===== src/rtl/calc_sequencer.sv =====
// UART calculator sequencer: parses "<A><op><B>=" (or CR), requests one ALU
// operation, then streams the signed decimal result followed by CR LF.
module calc_sequencer #(
  parameter int W            = 16,
  parameter int MAX_DIGITS   = 5,
  parameter int CLKS_TIMEOUT = 400000
) (
  input  logic             clk,
  input  logic             rst,
  input  logic [7:0]       rx_data,
  input  logic             rx_valid,
  output logic [7:0]       tx_data,
  output logic             tx_valid,
  input  logic             tx_ready,
  output logic [W-1:0]     alu_a,
  output logic [W-1:0]     alu_b,
  output logic [1:0]       alu_op,
  output logic             alu_start,
  input  logic             alu_done,
  input  logic [2*W-1:0]   alu_result,
  input  logic             alu_neg,
  input  logic             alu_err,
  output logic             busy,
  output logic             rx_dropped
);

  localparam int RW = 2 * W;

  // Number of decimal digits needed for the largest RW-bit magnitude.
  function automatic int calc_ndig(input int rw);
    logic [63:0] p;
    int          n;
    p = 64'd10;
    n = 1;
    for (int i = 0; i < 20; i++) begin
      if (p <= ((64'd1 << rw) - 64'd1)) begin
        p = p * 64'd10;
        n++;
      end
    end
    return n;
  endfunction

  localparam int NDIG = calc_ndig(RW);
  localparam int KW   = $clog2(NDIG);
  localparam int CW   = $clog2(MAX_DIGITS + 1);
  localparam int TW   = $clog2(CLKS_TIMEOUT + 1);

  localparam logic [3:0] S_IDLE     = 4'd0;
  localparam logic [3:0] S_OPA      = 4'd1;
  localparam logic [3:0] S_OPB      = 4'd2;
  localparam logic [3:0] S_ALU_REQ  = 4'd3;
  localparam logic [3:0] S_ALU_WAIT = 4'd4;
  localparam logic [3:0] S_CONV     = 4'd5;
  localparam logic [3:0] S_SEND_CR  = 4'd6;
  localparam logic [3:0] S_SEND_LF  = 4'd7;
  localparam logic [3:0] S_ERR      = 4'd8;

  localparam logic [7:0] CH_0     = 8'h30;
  localparam logic [7:0] CH_9     = 8'h39;
  localparam logic [7:0] CH_SP    = 8'h20;
  localparam logic [7:0] CH_PLUS  = 8'h2B;
  localparam logic [7:0] CH_MINUS = 8'h2D;
  localparam logic [7:0] CH_MUL   = 8'h2A;
  localparam logic [7:0] CH_DIV   = 8'h2F;
  localparam logic [7:0] CH_EQ    = 8'h3D;
  localparam logic [7:0] CH_CR    = 8'h0D;
  localparam logic [7:0] CH_LF    = 8'h0A;
  localparam logic [7:0] CH_E     = 8'h45;

  // 10^k as an RW-bit constant; the top power always fits RW bits.
  function automatic logic [RW-1:0] pow10(input logic [KW-1:0] k);
    logic [RW-1:0] p;
    p = RW'(1);
    for (int i = 0; i < NDIG; i++) begin
      if (i < int'(k)) p = p * RW'(10);
    end
    return p;
  endfunction

  logic [3:0]    state;
  logic [CW-1:0] cnt;
  logic [TW-1:0] to_cnt;
  logic          sign_pend;
  logic          started;
  logic [RW-1:0] rem;
  logic [3:0]    dig;
  logic [KW-1:0] kidx;

  logic          is_digit;
  logic [3:0]    dval;
  logic          is_op;
  logic [1:0]    op_code;
  logic [W+3:0]  acc_a;
  logic [W+3:0]  acc_b;
  logic          a_ok;
  logic          b_ok;
  logic [RW-1:0] pw;
  logic          conv_idle;
  logic          conv_sub;
  logic          conv_emit;
  logic          conv_skip;
  logic          conv_sent;
  logic          conv_adv;

  assign busy       = !(state == S_IDLE || state == S_OPA || state == S_OPB);
  assign rx_dropped = rx_valid && busy;
  assign alu_start  = (state == S_ALU_REQ);

  // Byte decode, operand accumulation and digit-conversion step decisions.
  always_comb begin
    is_digit  = (rx_data >= CH_0) && (rx_data <= CH_9);
    dval      = rx_data[3:0];
    is_op     = 1'b1;
    op_code   = 2'b00;
    case (rx_data)
      CH_PLUS:  op_code = 2'b00;
      CH_MINUS: op_code = 2'b01;
      CH_MUL:   op_code = 2'b10;
      CH_DIV:   op_code = 2'b11;
      default:  is_op   = 1'b0;
    endcase
    acc_a     = {4'b0, alu_a} * (W+4)'(10) + (W+4)'(dval);
    acc_b     = {4'b0, alu_b} * (W+4)'(10) + (W+4)'(dval);
    a_ok      = (acc_a[W+3:W] == 4'b0) && (cnt != CW'(MAX_DIGITS));
    b_ok      = (acc_b[W+3:W] == 4'b0) && (cnt != CW'(MAX_DIGITS));
    pw        = pow10(kidx);
    conv_idle = (state == S_CONV) && !tx_valid && !sign_pend;
    conv_sub  = conv_idle && (rem >= pw);
    conv_emit = conv_idle && (rem < pw) && ((dig != 4'd0) || started || (kidx == '0));
    conv_skip = conv_idle && (rem < pw) && !((dig != 4'd0) || started || (kidx == '0));
    conv_sent = (state == S_CONV) && tx_valid && tx_ready && !sign_pend;
    conv_adv  = conv_skip || conv_sent;
  end

  // Result datapath: latch the ALU magnitude, then peel digits by repeated subtraction.
  always_ff @(posedge clk) begin
    if (state == S_ALU_WAIT && alu_done && !alu_err) begin
      rem  <= alu_result;
      dig  <= 4'd0;
      kidx <= KW'(NDIG - 1);
    end else if (conv_sub) begin
      rem <= rem - pw;
      dig <= dig + 4'd1;
    end else if (conv_adv) begin
      dig <= 4'd0;
      if (kidx != '0) kidx <= kidx - 1'b1;
    end
  end

  // Sequencer FSM: parsing, ALU handshake and transmit byte handshakes.
  always_ff @(posedge clk) begin
    if (rst) begin
      state     <= S_IDLE;
      tx_valid  <= 1'b0;
      tx_data   <= 8'h00;
      alu_a     <= '0;
      alu_b     <= '0;
      alu_op    <= 2'b00;
      cnt       <= '0;
      to_cnt    <= '0;
      sign_pend <= 1'b0;
      started   <= 1'b0;
    end else begin
      case (state)
        S_IDLE: begin
          to_cnt <= '0;
          if (rx_valid) begin
            if (is_digit) begin
              alu_a <= W'(dval);
              cnt   <= CW'(1);
              state <= S_OPA;
            end else if (rx_data != CH_SP) begin
              state <= S_ERR;
            end
          end
        end
        S_OPA: begin
          if (rx_valid) begin
            to_cnt <= '0;
            if (is_digit) begin
              if (a_ok) begin
                alu_a <= acc_a[W-1:0];
                cnt   <= cnt + 1'b1;
              end else begin
                state <= S_ERR;
              end
            end else if (is_op) begin
              alu_op <= op_code;
              alu_b  <= '0;
              cnt    <= '0;
              state  <= S_OPB;
            end else if (rx_data != CH_SP) begin
              state <= S_ERR;
            end
          end else if (to_cnt == TW'(CLKS_TIMEOUT - 1)) begin
            to_cnt <= '0;
            state  <= S_IDLE;
          end else begin
            to_cnt <= to_cnt + 1'b1;
          end
        end
        S_OPB: begin
          if (rx_valid) begin
            to_cnt <= '0;
            if (is_digit) begin
              if (b_ok) begin
                alu_b <= acc_b[W-1:0];
                cnt   <= cnt + 1'b1;
              end else begin
                state <= S_ERR;
              end
            end else if ((rx_data == CH_EQ || rx_data == CH_CR) && cnt != '0) begin
              state <= S_ALU_REQ;
            end else begin
              state <= S_ERR;
            end
          end else if (to_cnt == TW'(CLKS_TIMEOUT - 1)) begin
            to_cnt <= '0;
            state  <= S_IDLE;
          end else begin
            to_cnt <= to_cnt + 1'b1;
          end
        end
        S_ALU_REQ: state <= S_ALU_WAIT;
        S_ALU_WAIT: begin
          if (alu_done) begin
            if (alu_err) begin
              state <= S_ERR;
            end else begin
              sign_pend <= alu_neg;
              started   <= 1'b0;
              state     <= S_CONV;
            end
          end
        end
        S_CONV: begin
          if (tx_valid && tx_ready) begin
            tx_valid  <= 1'b0;
            sign_pend <= 1'b0;
          end else if (!tx_valid && sign_pend) begin
            tx_data  <= CH_MINUS;
            tx_valid <= 1'b1;
          end else if (conv_emit) begin
            tx_data  <= CH_0 | {4'h0, dig};
            tx_valid <= 1'b1;
            started  <= 1'b1;
          end
          if (conv_adv && kidx == '0) state <= S_SEND_CR;
        end
        S_ERR: begin
          if (!tx_valid) begin
            tx_data  <= CH_E;
            tx_valid <= 1'b1;
          end else if (tx_ready) begin
            tx_valid <= 1'b0;
            state    <= S_SEND_CR;
          end
        end
        S_SEND_CR: begin
          if (!tx_valid) begin
            tx_data  <= CH_CR;
            tx_valid <= 1'b1;
          end else if (tx_ready) begin
            tx_valid <= 1'b0;
            state    <= S_SEND_LF;
          end
        end
        S_SEND_LF: begin
          if (!tx_valid) begin
            tx_data  <= CH_LF;
            tx_valid <= 1'b1;
          end else if (tx_ready) begin
            tx_valid <= 1'b0;
            state    <= S_IDLE;
          end
        end
        default: state <= S_IDLE;
      endcase
    end
  end

endmodule

===== config.mk =====
export PLATFORM = ihp-sg13g2
export DESIGN_NAME = calc_sequencer
export DESIGN_NICKNAME = d
export VERILOG_FILES = /design/src/rtl/calc_sequencer.sv
export SDC_FILE = /design/constraint.sdc
export NUM_CORES = 1
export LEC_CHECK = 0
export BUFFER_PORTS_ARGS = -buffer_cell sg13g2_buf_4
export CORE_ASPECT_RATIO = 0.7
export CORE_UTILIZATION = 40
export DETAILED_ROUTE_END_ITERATION = 8
export MAX_ROUTING_LAYER = Metal4
export PLACE_DENSITY = 0.68
export SYNTH_ARGS = -nofsm -noshare
export SYNTH_HDL_FRONTEND = slang
export SYNTH_SLANG_ARGS = --single-unit

===== constraint.sdc =====
create_clock -name clk -period 3.9 [get_ports clk]
set_input_delay 0 -clock clk [delete_from_list [all_inputs] [get_ports clk]]
set_output_delay 0 -clock clk [all_outputs]
set_load 0.1 [all_outputs]

==> results.cfg, run 1 <==
[cells_and_area]
final_common_cell = nor2_1
layout-drive-gt1-share_pct = 6.97
fillCellCount = 3677
syn_to_final_growth_pct = 7.56
nets = 2155
antenna_cells = 0
final_cell_mix = nor2_1, nand2_1, o21ai_1, buf_1, a21oi_1

[floorplanning]
fp.dieW_um = 327
core_mm2 = 0.0584
dieArea_mm2 = 0.0782
rows = 53
io_pins = 93
start_util_pct = 40.8
die_h_um = 239
tap_cells = 0

[power]
power.leakage_nw = 2160
peakVddDrop_v = 0.00897
pwr-share-clk_pct = 17.8
netSwitchingFraction_pct = 37.9
p_int_mw = 3.40
powerDensity_mw_per_mm2 = 214
pwr-share-seq_pct = 37.0
p_sw_mw = 2.08
combPwrFrac_pct = 45.1

[placed_design]
numPortBuffers = 91
place.detailed.hpwl_um = 44000
place_congestion = 0.646

[critical_path]
path_max_fanout = 8
r2r-end = alu_a[0]
crit_required_ns = 4.01
end_kind = flop
rr_worst_depth = 17
worstSetupPathType = flop to flop
r2r_slack_ns = 0.42
r2r_start = alu_a[4]
cp_data_arrival_time_ns = 3.59
start_kind = flop

[cts]
cts_buffer_depth = 2
post_cts_resized = 0
clk_pin_slew_worst_paths_ns = 0.03
clk_latency_ns = 0.22
numCtsBuffers = 17
cts-root-buf = buf_16
postCtsSetupBuffers = 0
cts.htree.levels = 4
holdBufCountCts = 32
cts_tree = built
clkSinkCount = 110

[min_path]
worstHoldPathType = primary input to flop
min_delay_path_depth = 3
hold_path_end = alu_op[0]
hp-start = rx_data[4]

[synthesis]
synth_comb_area_leader = simple AND/OR/NAND/NOR gates
synthXorXnorAreaFrac_pct = 8.28
seq_area_frac_synth_pct = 22.6
syn_inst = 1965
synth.area.top_cells = dfrbpq_1, nor2_1, o21ai_1
synth_area_mm2 = 0.0238
synth_cell_types = 41
synth_warnings = 1
synth-seq-cells = 110
synthMuxAreaShare_pct = 2.66
synth_top_area_cell = dfrbpq_1
yosysTopAreaCellShare_pct = 22.6
synth_top_flop_cell = dfrbpq_1
avgSynthCellArea_um2 = 12.1
synth_compound_area_share_pct = 20.4
synth-simple-area-share_pct = 32.6

[timing]
holdWs_ns = 0.0569
max_clock_freq_ghz = 0.287
maxSlewHeadroom_pct = 74.6
finalSetupViolCount = 0
layout_min_cycle_time_ns = 3.48
tightest_slew_ns = 0.636
fin_setup_tns_ns = 0
drv_slew = 0
hold_violations = 0
post-route-period-util_pct = 89.2
drv_fanout = 1
rsz0062_at_grt = false
clock_skew_ns = 0.00537

[global_routing]
grt_pass1_wl_um = 87000
grt_max_degree = 17
gr-usage-all-layers_pct = 12.5
grt_pass1_vias = 13602
grt_remaining_overflow = 0
grt_antenna_before_repair = 0

[drt]
drt_wl_total_um = 54300
via_per_inst = 6.41
postRouteAntennaNets = 0
num_vias = 13508
drt_iter0_drc = 820
route.detailed.drc = 0
first_pass_iters = 5
drt-wirelength-per-cell_um = 25.8

[outcome]
failed_checks = max-fanout violations
outcome = finished with violations

[flow_run]
drv_cap = 0
-- through the flow --
step | power, mW | worst slack [ns] | std cells | cell area, um^2 | utilization, %
2_1_floorplan | 4.13 | 1.02 | 2074 | 24600 | -
4_1_cts | 5.44 | 0.496 | 2108 | 25600 | 43.9
3_5_place_dp | 4.41 | 0.519 | 2057 | 24300 | 41.7
3_3_place_gp | 4.38 | 0.663 | 2057 | 24300 | 41.7
5_1_grt | 5.80 | 0.155 | 2108 | 25600 | 43.9
6_report | 5.48 | 0.421 | 2108 | 25600 | 43.9
-- critical path: stages, from the launching register on --
cell and delay, ns:
dfrbpq_1 0.25, buf_1 0.18, buf_1 0.16, xor2_1 0.14
nor2b_2 0.13, a221oi_1 0.19, nand3_1 0.26, a22oi_1 0.18
mux2_1 0.19, nor4_1 0.33, nand4_1 0.18, a21oi_1 0.14
nor4_2 0.09, o21ai_1 0.33, buf_2 0.22, buf_2 0.13
mux2_1 0.17, and2_1 0.08
-- per-layer routing --
layer,vias to the layer above,track usage [%],routed length [um]
Metal4,0,0.103,1720
Metal2,6212,19.3,24600
Metal5,-,-,0
Metal1,6900,-,-
Metal3,396,16.8,27900
-- power groups by stage --
stage	combinational, mW	sequential (mW)	clock (mW)
2_1_floorplan	2.16	1.97	0
3_3_place_gp	2.34	2.04	0
3_5_place_dp	2.37	2.04	0
4_1_cts	2.41	2.03	1.00
5_1_grt	2.70	2.06	1.04
6_report	2.47	2.03	0.975
-- layout make-up --
cell class / count / area (um^2) / area share, %
clock inverter: 2 / 10.9 / 0.0425
clock buffer: 17 / 771 / 3.01
sequential: 110 / 5390 / 21.0
timing repair buffer: 273 / 2940 / 11.5
inverter: 88 / 483 / 1.88
multi-input combinational: 1507 / 15200 / 59.4
tie: 111 / 806 / 3.14
-- Yosys cell counts (all sizes together) (36+ instances only) --
cell type and instances:
a22oi 49, nor3 72, nand2b 40, inv 88, nor2b 47, nand3 59, dfrbpq 110, nand4 36
buf 258, a21oi 139, nor2 222, o21ai 170, xor2 47, or2 36, nand2 191, a21o 46
and2 52, a221oi 61, xnor2 89
-- cell families after synthesis --
family	count (synthesis)
muxes	35
xor gates and xnor gates	136
DFF	110
other	2
AOI/OAI and AO/OA	465
and+or+nand+nor	871
buffers and inverters	346
-- state kept, by name, indices dropped and copies added, names as in the netlist, 2 cells and up --
register	cells
cnt	3
state	4
to_cnt	19
dig	4
tx_data	7
alu_a	16
rem	32
kidx	4
alu_op	2
alu_b	16
-- how the worst max path moves through the flow --
stage               slack [ns]  cells past startpoint   endpoint  startpoint
floorplan                 1.02                     20  alu_b[14]    alu_b[5]
global placement          0.66                     16   alu_b[4]    alu_b[5]
detailed placement        0.52                     16   alu_b[4]    alu_b[5]
CTS                       0.50                     17   alu_a[0]    alu_a[4]
global route              0.15                     17   alu_a[0]    alu_a[4]
finish                    0.42                     17   alu_a[0]    alu_a[4]
No activity file was read; power rests on OpenSTA's default activity.
==> run 2, diff against run 1 <==
--- a/config.mk
+++ b/config.mk
@@ -6,11 +6,14 @@
 export NUM_CORES = 1
 export LEC_CHECK = 0
 export BUFFER_PORTS_ARGS = -buffer_cell sg13g2_buf_4
+export CELL_PAD_IN_SITES_DETAIL_PLACEMENT = 2
+export CELL_PAD_IN_SITES_GLOBAL_PLACEMENT = 2
 export CORE_ASPECT_RATIO = 0.7
-export CORE_UTILIZATION = 40
+export CORE_UTILIZATION = 35
 export DETAILED_ROUTE_END_ITERATION = 8
+export HOLD_SLACK_MARGIN = 0.15
 export MAX_ROUTING_LAYER = Metal4
-export PLACE_DENSITY = 0.68
+export PLACE_DENSITY = 0.87
 export SYNTH_ARGS = -nofsm -noshare
 export SYNTH_HDL_FRONTEND = slang
 export SYNTH_SLANG_ARGS = --single-unit
==> run 2 against run 1 <==
Net effect:
- the flow still finishes with violations (max-fanout violations)
- total power increased by 3.9%
- non-clock buffer count increased by 12
- combinational power increased by 7%
- die area increased by 12%
- utilization decreased by 5.4 points
- critical path type unchanged
==> results.cfg, run 2 (synthesized netlist as in run 1, its figures left out) <==
[outcome]
outcome = finished with violations
failed_checks = max-fanout violations

[cells_and_area]
final_common_cell = nor2_1
top_regs = rem: 32 flops, to_cnt: 19 flops
multi_input_area_mm2 = 0.0152
antenna_cells = 0
largest_register_ffs = 32
regArea_mm2 = 0.00539
fillCellCount = 4829
syn_to_final_growth_pct = 8.46
nets = 2167
layout-drive-gt1-share_pct = 6.89
stdcell_count = 2120
regMostFlops = rem
final_cell_mix = nor2_1, nand2_1, o21ai_1, buf_1, a21oi_1

[min_path]
worstHoldPathType = primary input to flop

[power]
p_sw_mw = 2.28
pwr-share-clk_pct = 17.4
p_int_mw = 3.41
pwr-share-seq_pct = 36.0
combPwrFrac_pct = 46.6
peakVddDrop_v = 0.00737
powerDensity_mw_per_mm2 = 220
netSwitchingFraction_pct = 40.1
power.leakage_nw = 2630

[global_routing]
grt_pass1_wl_um = 108000
grt_max_degree = 17
grt_pass1_vias = 15218
grt_antenna_before_repair = 0
grt_remaining_overflow = 0
gr-usage-all-layers_pct = 13.9

[floorplanning]
tap_cells = 0
core_mm2 = 0.0671
fp.dieW_um = 347
io_pins = 93
rows = 57
dieArea_mm2 = 0.0879
start_util_pct = 35.5
die_h_um = 253

[cts]
clk_pin_slew_worst_paths_ns = 0.03
cts_tree = built
clkSinkCount = 110
clk_latency_ns = 0.22
cts.htree.levels = 4
cts_buffer_depth = 2
numCtsBuffers = 17
cts-root-buf = buf_16
postCtsSetupBuffers = 0

[drt]
via_per_inst = 6.55
num_vias = 13893
drt-wirelength-per-cell_um = 32.2
drt_wl_total_um = 68400
postRouteAntennaNets = 0
route.detailed.drc = 0
first_pass_iters = 5
drt_iter0_drc = 879

[placed_design]
place_congestion = 0.628
place.detailed.hpwl_um = 54800
numPortBuffers = 91
dp.cells = 2055

[timing]
fin_setup_tns_ns = 0
finalSetupViolCount = 0
maxSlewHeadroom_pct = 71.5
hold_violations = 0
rsz0062_at_grt = false
tightest_slew_ns = 0.714
drv_slew = 0
max_clock_freq_ghz = 0.277
post-route-period-util_pct = 92.6
drv_fanout = 1
clock_skew_ns = 0.00524
layout_min_cycle_time_ns = 3.61

[critical_path]
start_kind = flop
crit_required_ns = 4.00
cp_data_arrival_time_ns = 3.72
path_max_fanout = 8
end_kind = flop
worstSetupPathType = flop to flop

[flow_run]
drv_cap = 0
-- run 2: cell count changes in the layout (fill, tap and decap cells not counted) --
| cell | change |
|---|---|
| buf_1 | -1 |
| buf_2 | -1 |
| dlygate4sd3_1 | +14 |
-- run 2: path summary, 6_finish.rpt --
path,startpoint,end,slack [ns],cells after the start
worst min register to register,to_cnt[8],to_cnt[8],0.31,2
worst max-delay path,alu_a[3],alu_a[0],0.29,17
worst min-delay path,rx_data[2],alu_a[2],0.20,5
worst max register to register,alu_a[3],alu_a[0],0.29,17
-- run 2: cell type report --
| class | count | share of cell area (%) |
|---|---|---|
| Inverter | 88 | 1.87 |
| Tie cell | 111 | 3.12 |
| Clock buffer | 17 | 2.98 |
| Clock inverter | 2 | 0.0421 |
| Timing Repair Buffer | 285 | 12.2 |
| Sequential cell | 110 | 20.8 |
| Multi-Input combinational cell | 1507 | 59.0 |
-- run 2: per-stage QoR --
stage | setup WS [ns] | hold slack, ns | utilization, % | power [mW] | area [um^2]
after detailed placement | 0.394 | 0.167 | 36.2 | 4.58 | 24300
after global placement | 0.502 | 0.160 | 36.2 | 4.45 | 24300
after CTS | 0.306 | 0.167 | 38.5 | 5.63 | 25900
after global routing | 0.00114 | 0.197 | 38.5 | 6.01 | 25900
final | 0.288 | 0.201 | 38.5 | 5.69 | 25900
after floorplan | 1.02 | 0.0956 | - | 4.13 | 24600
-- run 2: repair_timing --
action,in CTS,in global routing
hold buffers,46,0
gates resized for setup,0,0
endpoints found under the hold margin,65,0
-- run 2: layer usage --
| layer | GRT usage (%) | routed length (um) | vias up | share of wire, % |
|---|---|---|---|---|
| Metal1 | - | - | 6936 | - |
| Metal2 | 24.2 | 35200 | 6705 | 51 |
| Metal3 | 16.8 | 31700 | 252 | 46 |
| Metal4 | 0.0579 | 1470 | 0 | 2.2 |
| Metal5 | - | 0 | - | 0 |
-- run 2: worst max-delay path, stage by stage (launching register included) --
cell and delay (ns):
dfrbpq_1 0.23, buf_1 0.17, nand3b_1 0.11, a21oi_1 0.09, o21ai_1 0.29, buf_1 0.21, nand4_1 0.27, a21oi_1 0.22
a221oi_1 0.25, o21ai_1 0.17, nand4_1 0.14, a21o_1 0.16, nor4_2 0.22, o21ai_1 0.18, buf_1 0.19, mux2_1 0.16
and2_1 0.09, dlygate4sd3_1 0.36
-- run 2: power by group through the flow --
stage | clock [mW] | sequential (mW) | combinational (mW)
floorplan | 0 | 1.97 | 2.16
global placement | 0 | 2.04 | 2.41
detailed placement | 0 | 2.06 | 2.52
CTS | 1.01 | 2.05 | 2.57
global route | 1.05 | 2.07 | 2.89
finish | 0.992 | 2.05 | 2.65
==> run 3, diff against run 2 <==
--- a/config.mk
+++ b/config.mk
@@ -6,7 +6,8 @@
 export NUM_CORES = 1
 export LEC_CHECK = 0
 export BUFFER_PORTS_ARGS = -buffer_cell sg13g2_buf_4
-export CELL_PAD_IN_SITES_DETAIL_PLACEMENT = 2
+export CAP_MARGIN = 40
+export CELL_PAD_IN_SITES_DETAIL_PLACEMENT = 1
 export CELL_PAD_IN_SITES_GLOBAL_PLACEMENT = 2
 export CORE_ASPECT_RATIO = 0.7
 export CORE_UTILIZATION = 35
==> run 3 against run 2 <==
Net effect:
- the flow still finishes with violations (max-fanout violations)
- routed wire length decreased by 9.6%
- global-route usage is 1.3 points lower
- non-clock buffer count is 2 higher
- critical endpoint unchanged
==> results.cfg, run 3 (synthesized netlist as in run 1, its figures left out) <==
[global_routing]
grt_remaining_overflow = 0
gr-usage-all-layers_pct = 12.6
grt_pass1_wl_um = 98200
grt_antenna_before_repair = 0
grt_max_degree = 17
grt_pass1_vias = 14575

[cts]
clk_pin_slew_worst_paths_ns = 0.03
clkSinkCount = 110
cts-root-buf = buf_16
clk_latency_ns = 0.22
cts_buffer_depth = 2
cts.htree.levels = 4
post_cts_resized = 0
numCtsBuffers = 17
cts_tree = built

[critical_path]
crit_family = compound AO/OA/AOI/OAI gates
path_max_fanout = 8
rr_worst_depth = 17
end_kind = flop
r2r_start = alu_a[1]
crit_required_ns = 4.00
start_kind = flop
critPathBufInv = 4
crit_chain = buf_1 -> nand3b_1 -> a21oi_1 -> o21ai_1 -> buf_1 -> a221oi_1 -> a22oi_1 -> a221oi_1 -> o21ai_1 -> a21o_1 -> a21o_1 -> nor4_2 -> o21ai_1 -> buf_1 -> mux2_1 -> and2_1 -> dlygate4sd3_1
worstSetupPathType = flop to flop
max_stage_delay_ns = 0.41
startpoint = alu_a[1]
path_depth = 17
cp_slowest_cell = a221oi_1
cp_data_arrival_time_ns = 3.67

[drt]
first_pass_iters = 5
drt_wl_total_um = 61800
via_per_inst = 6.44
drt-wirelength-per-cell_um = 29.1
postRouteAntennaNets = 0
route.detailed.drc = 0
drt_iter0_drc = 952
num_vias = 13674

[timing]
tightest_slew_ns = 0.686
hold_violations = 0
drv_slew = 0
finalSetupViolCount = 0
layout_min_cycle_time_ns = 3.56
maxSlewHeadroom_pct = 72.7
max_clock_freq_ghz = 0.281
clock_skew_ns = 0.00569
post-route-period-util_pct = 91.3
fin_setup_tns_ns = 0
rsz0062_at_grt = false
drv_fanout = 1

[cells_and_area]
top_regs = rem: 32 flops, to_cnt: 19 flops
fillCellCount = 5136
largest_register_ffs = 32
layout-drive-gt1-share_pct = 6.88
final_common_cell = nor2_1
regArea_mm2 = 0.00539
syn_to_final_growth_pct = 8.48
final_cell_mix = nor2_1, nand2_1, o21ai_1, buf_1, a21oi_1
regMostFlops = rem
nets = 2169
multi_input_area_mm2 = 0.0152
antenna_cells = 0

[power]
power.leakage_nw = 2470
totalPowerFinal_mw = 5.58
peakVddDrop_v = 0.0129
powerDensity_mw_per_mm2 = 216

[placed_design]
place_congestion = 0.628
numPortBuffers = 91
place.detailed.hpwl_um = 50600

[min_path]
worstHoldPathType = primary input to flop
hp-start = rx_data[3]
min_delay_path_depth = 5

[floorplanning]
tap_cells = 0
rows = 57
dieArea_mm2 = 0.0879
core_mm2 = 0.0671
die_h_um = 253
io_pins = 93
start_util_pct = 35.5
fp.dieW_um = 347

[outcome]
failed_checks = max-fanout violations
outcome = finished with violations

[flow_run]
drv_cap = 0
## run 3: changes by cell type in the layout (fill, tap and decap cells not counted)
cell | before | now
dlygate4sd3_1 | 46 | 45
buf_1 | 144 | 147
## run 3: repair_timing
action	4_1_cts	5_1_grt
setup endpoints to repair	0	1
setup buffers	0	3
endpoints found under the hold margin	63	0
hold buffers	45	0
## run 3: per-stage QoR
step | hold WS, ns | setup slack [ns] | util (%) | cell area [um^2] | cells
5_1_grt | 0.165 | 0.0289 | 38.5 | 25900 | 2122
6_report | 0.183 | 0.338 | 38.5 | 25900 | 2122
3_3_place_gp | 0.160 | 0.502 | 36.2 | 24300 | 2055
4_1_cts | 0.155 | 0.366 | 38.5 | 25800 | 2119
3_5_place_dp | 0.164 | 0.457 | 36.2 | 24300 | 2055
2_1_floorplan | 0.0956 | 1.02 | - | 24600 | 2074
## run 3: layout make-up
class | instances | area share (%)
clock buffers | 17 | 2.98
clock inverters | 2 | 0.0421
inverters | 88 | 1.87
multi-input cells | 1507 | 58.9
flip-flops and latches | 110 | 20.8
tie cells | 111 | 3.11
repair buffers | 287 | 12.2
## run 3: routing by layer
layer	share of wire, %	routed length [um]	up-vias	GRT usage, %
Metal5	0	0	-	-
Metal4	1.8	1090	0	0.0868
Metal3	49	30200	221	16.0
Metal2	49	30600	6508	20.8
Metal1	-	-	6945	-
## run 3: final timing paths
path / to / slack, ns
hold reg to reg: to_cnt[8] / 0.31
setup / recovery: alu_a[0] / 0.34
hold / removal: alu_b[3] / 0.18
setup reg to reg: alu_a[0] / 0.34
## run 3: report_power, final
part	internal, mW	switching [mW]
Sequential	1.84	0.195
Clock	0.631	0.350
Combinational	0.932	1.62
Total	3.41	2.17
## run 3: worst reg2reg max path, stage by stage (launching register included)
cell	delay, ns
dfrbpq_1	0.23
buf_1	0.19
nand3b_1	0.14
a21oi_1	0.12
o21ai_1	0.17
buf_1	0.16
a221oi_1	0.21
a22oi_1	0.15
a221oi_1	0.42
o21ai_1	0.16
a21o_1	0.16
a21o_1	0.13
nor4_2	0.22
o21ai_1	0.20
buf_1	0.19
mux2_1	0.17
and2_1	0.09
dlygate4sd3_1	0.35
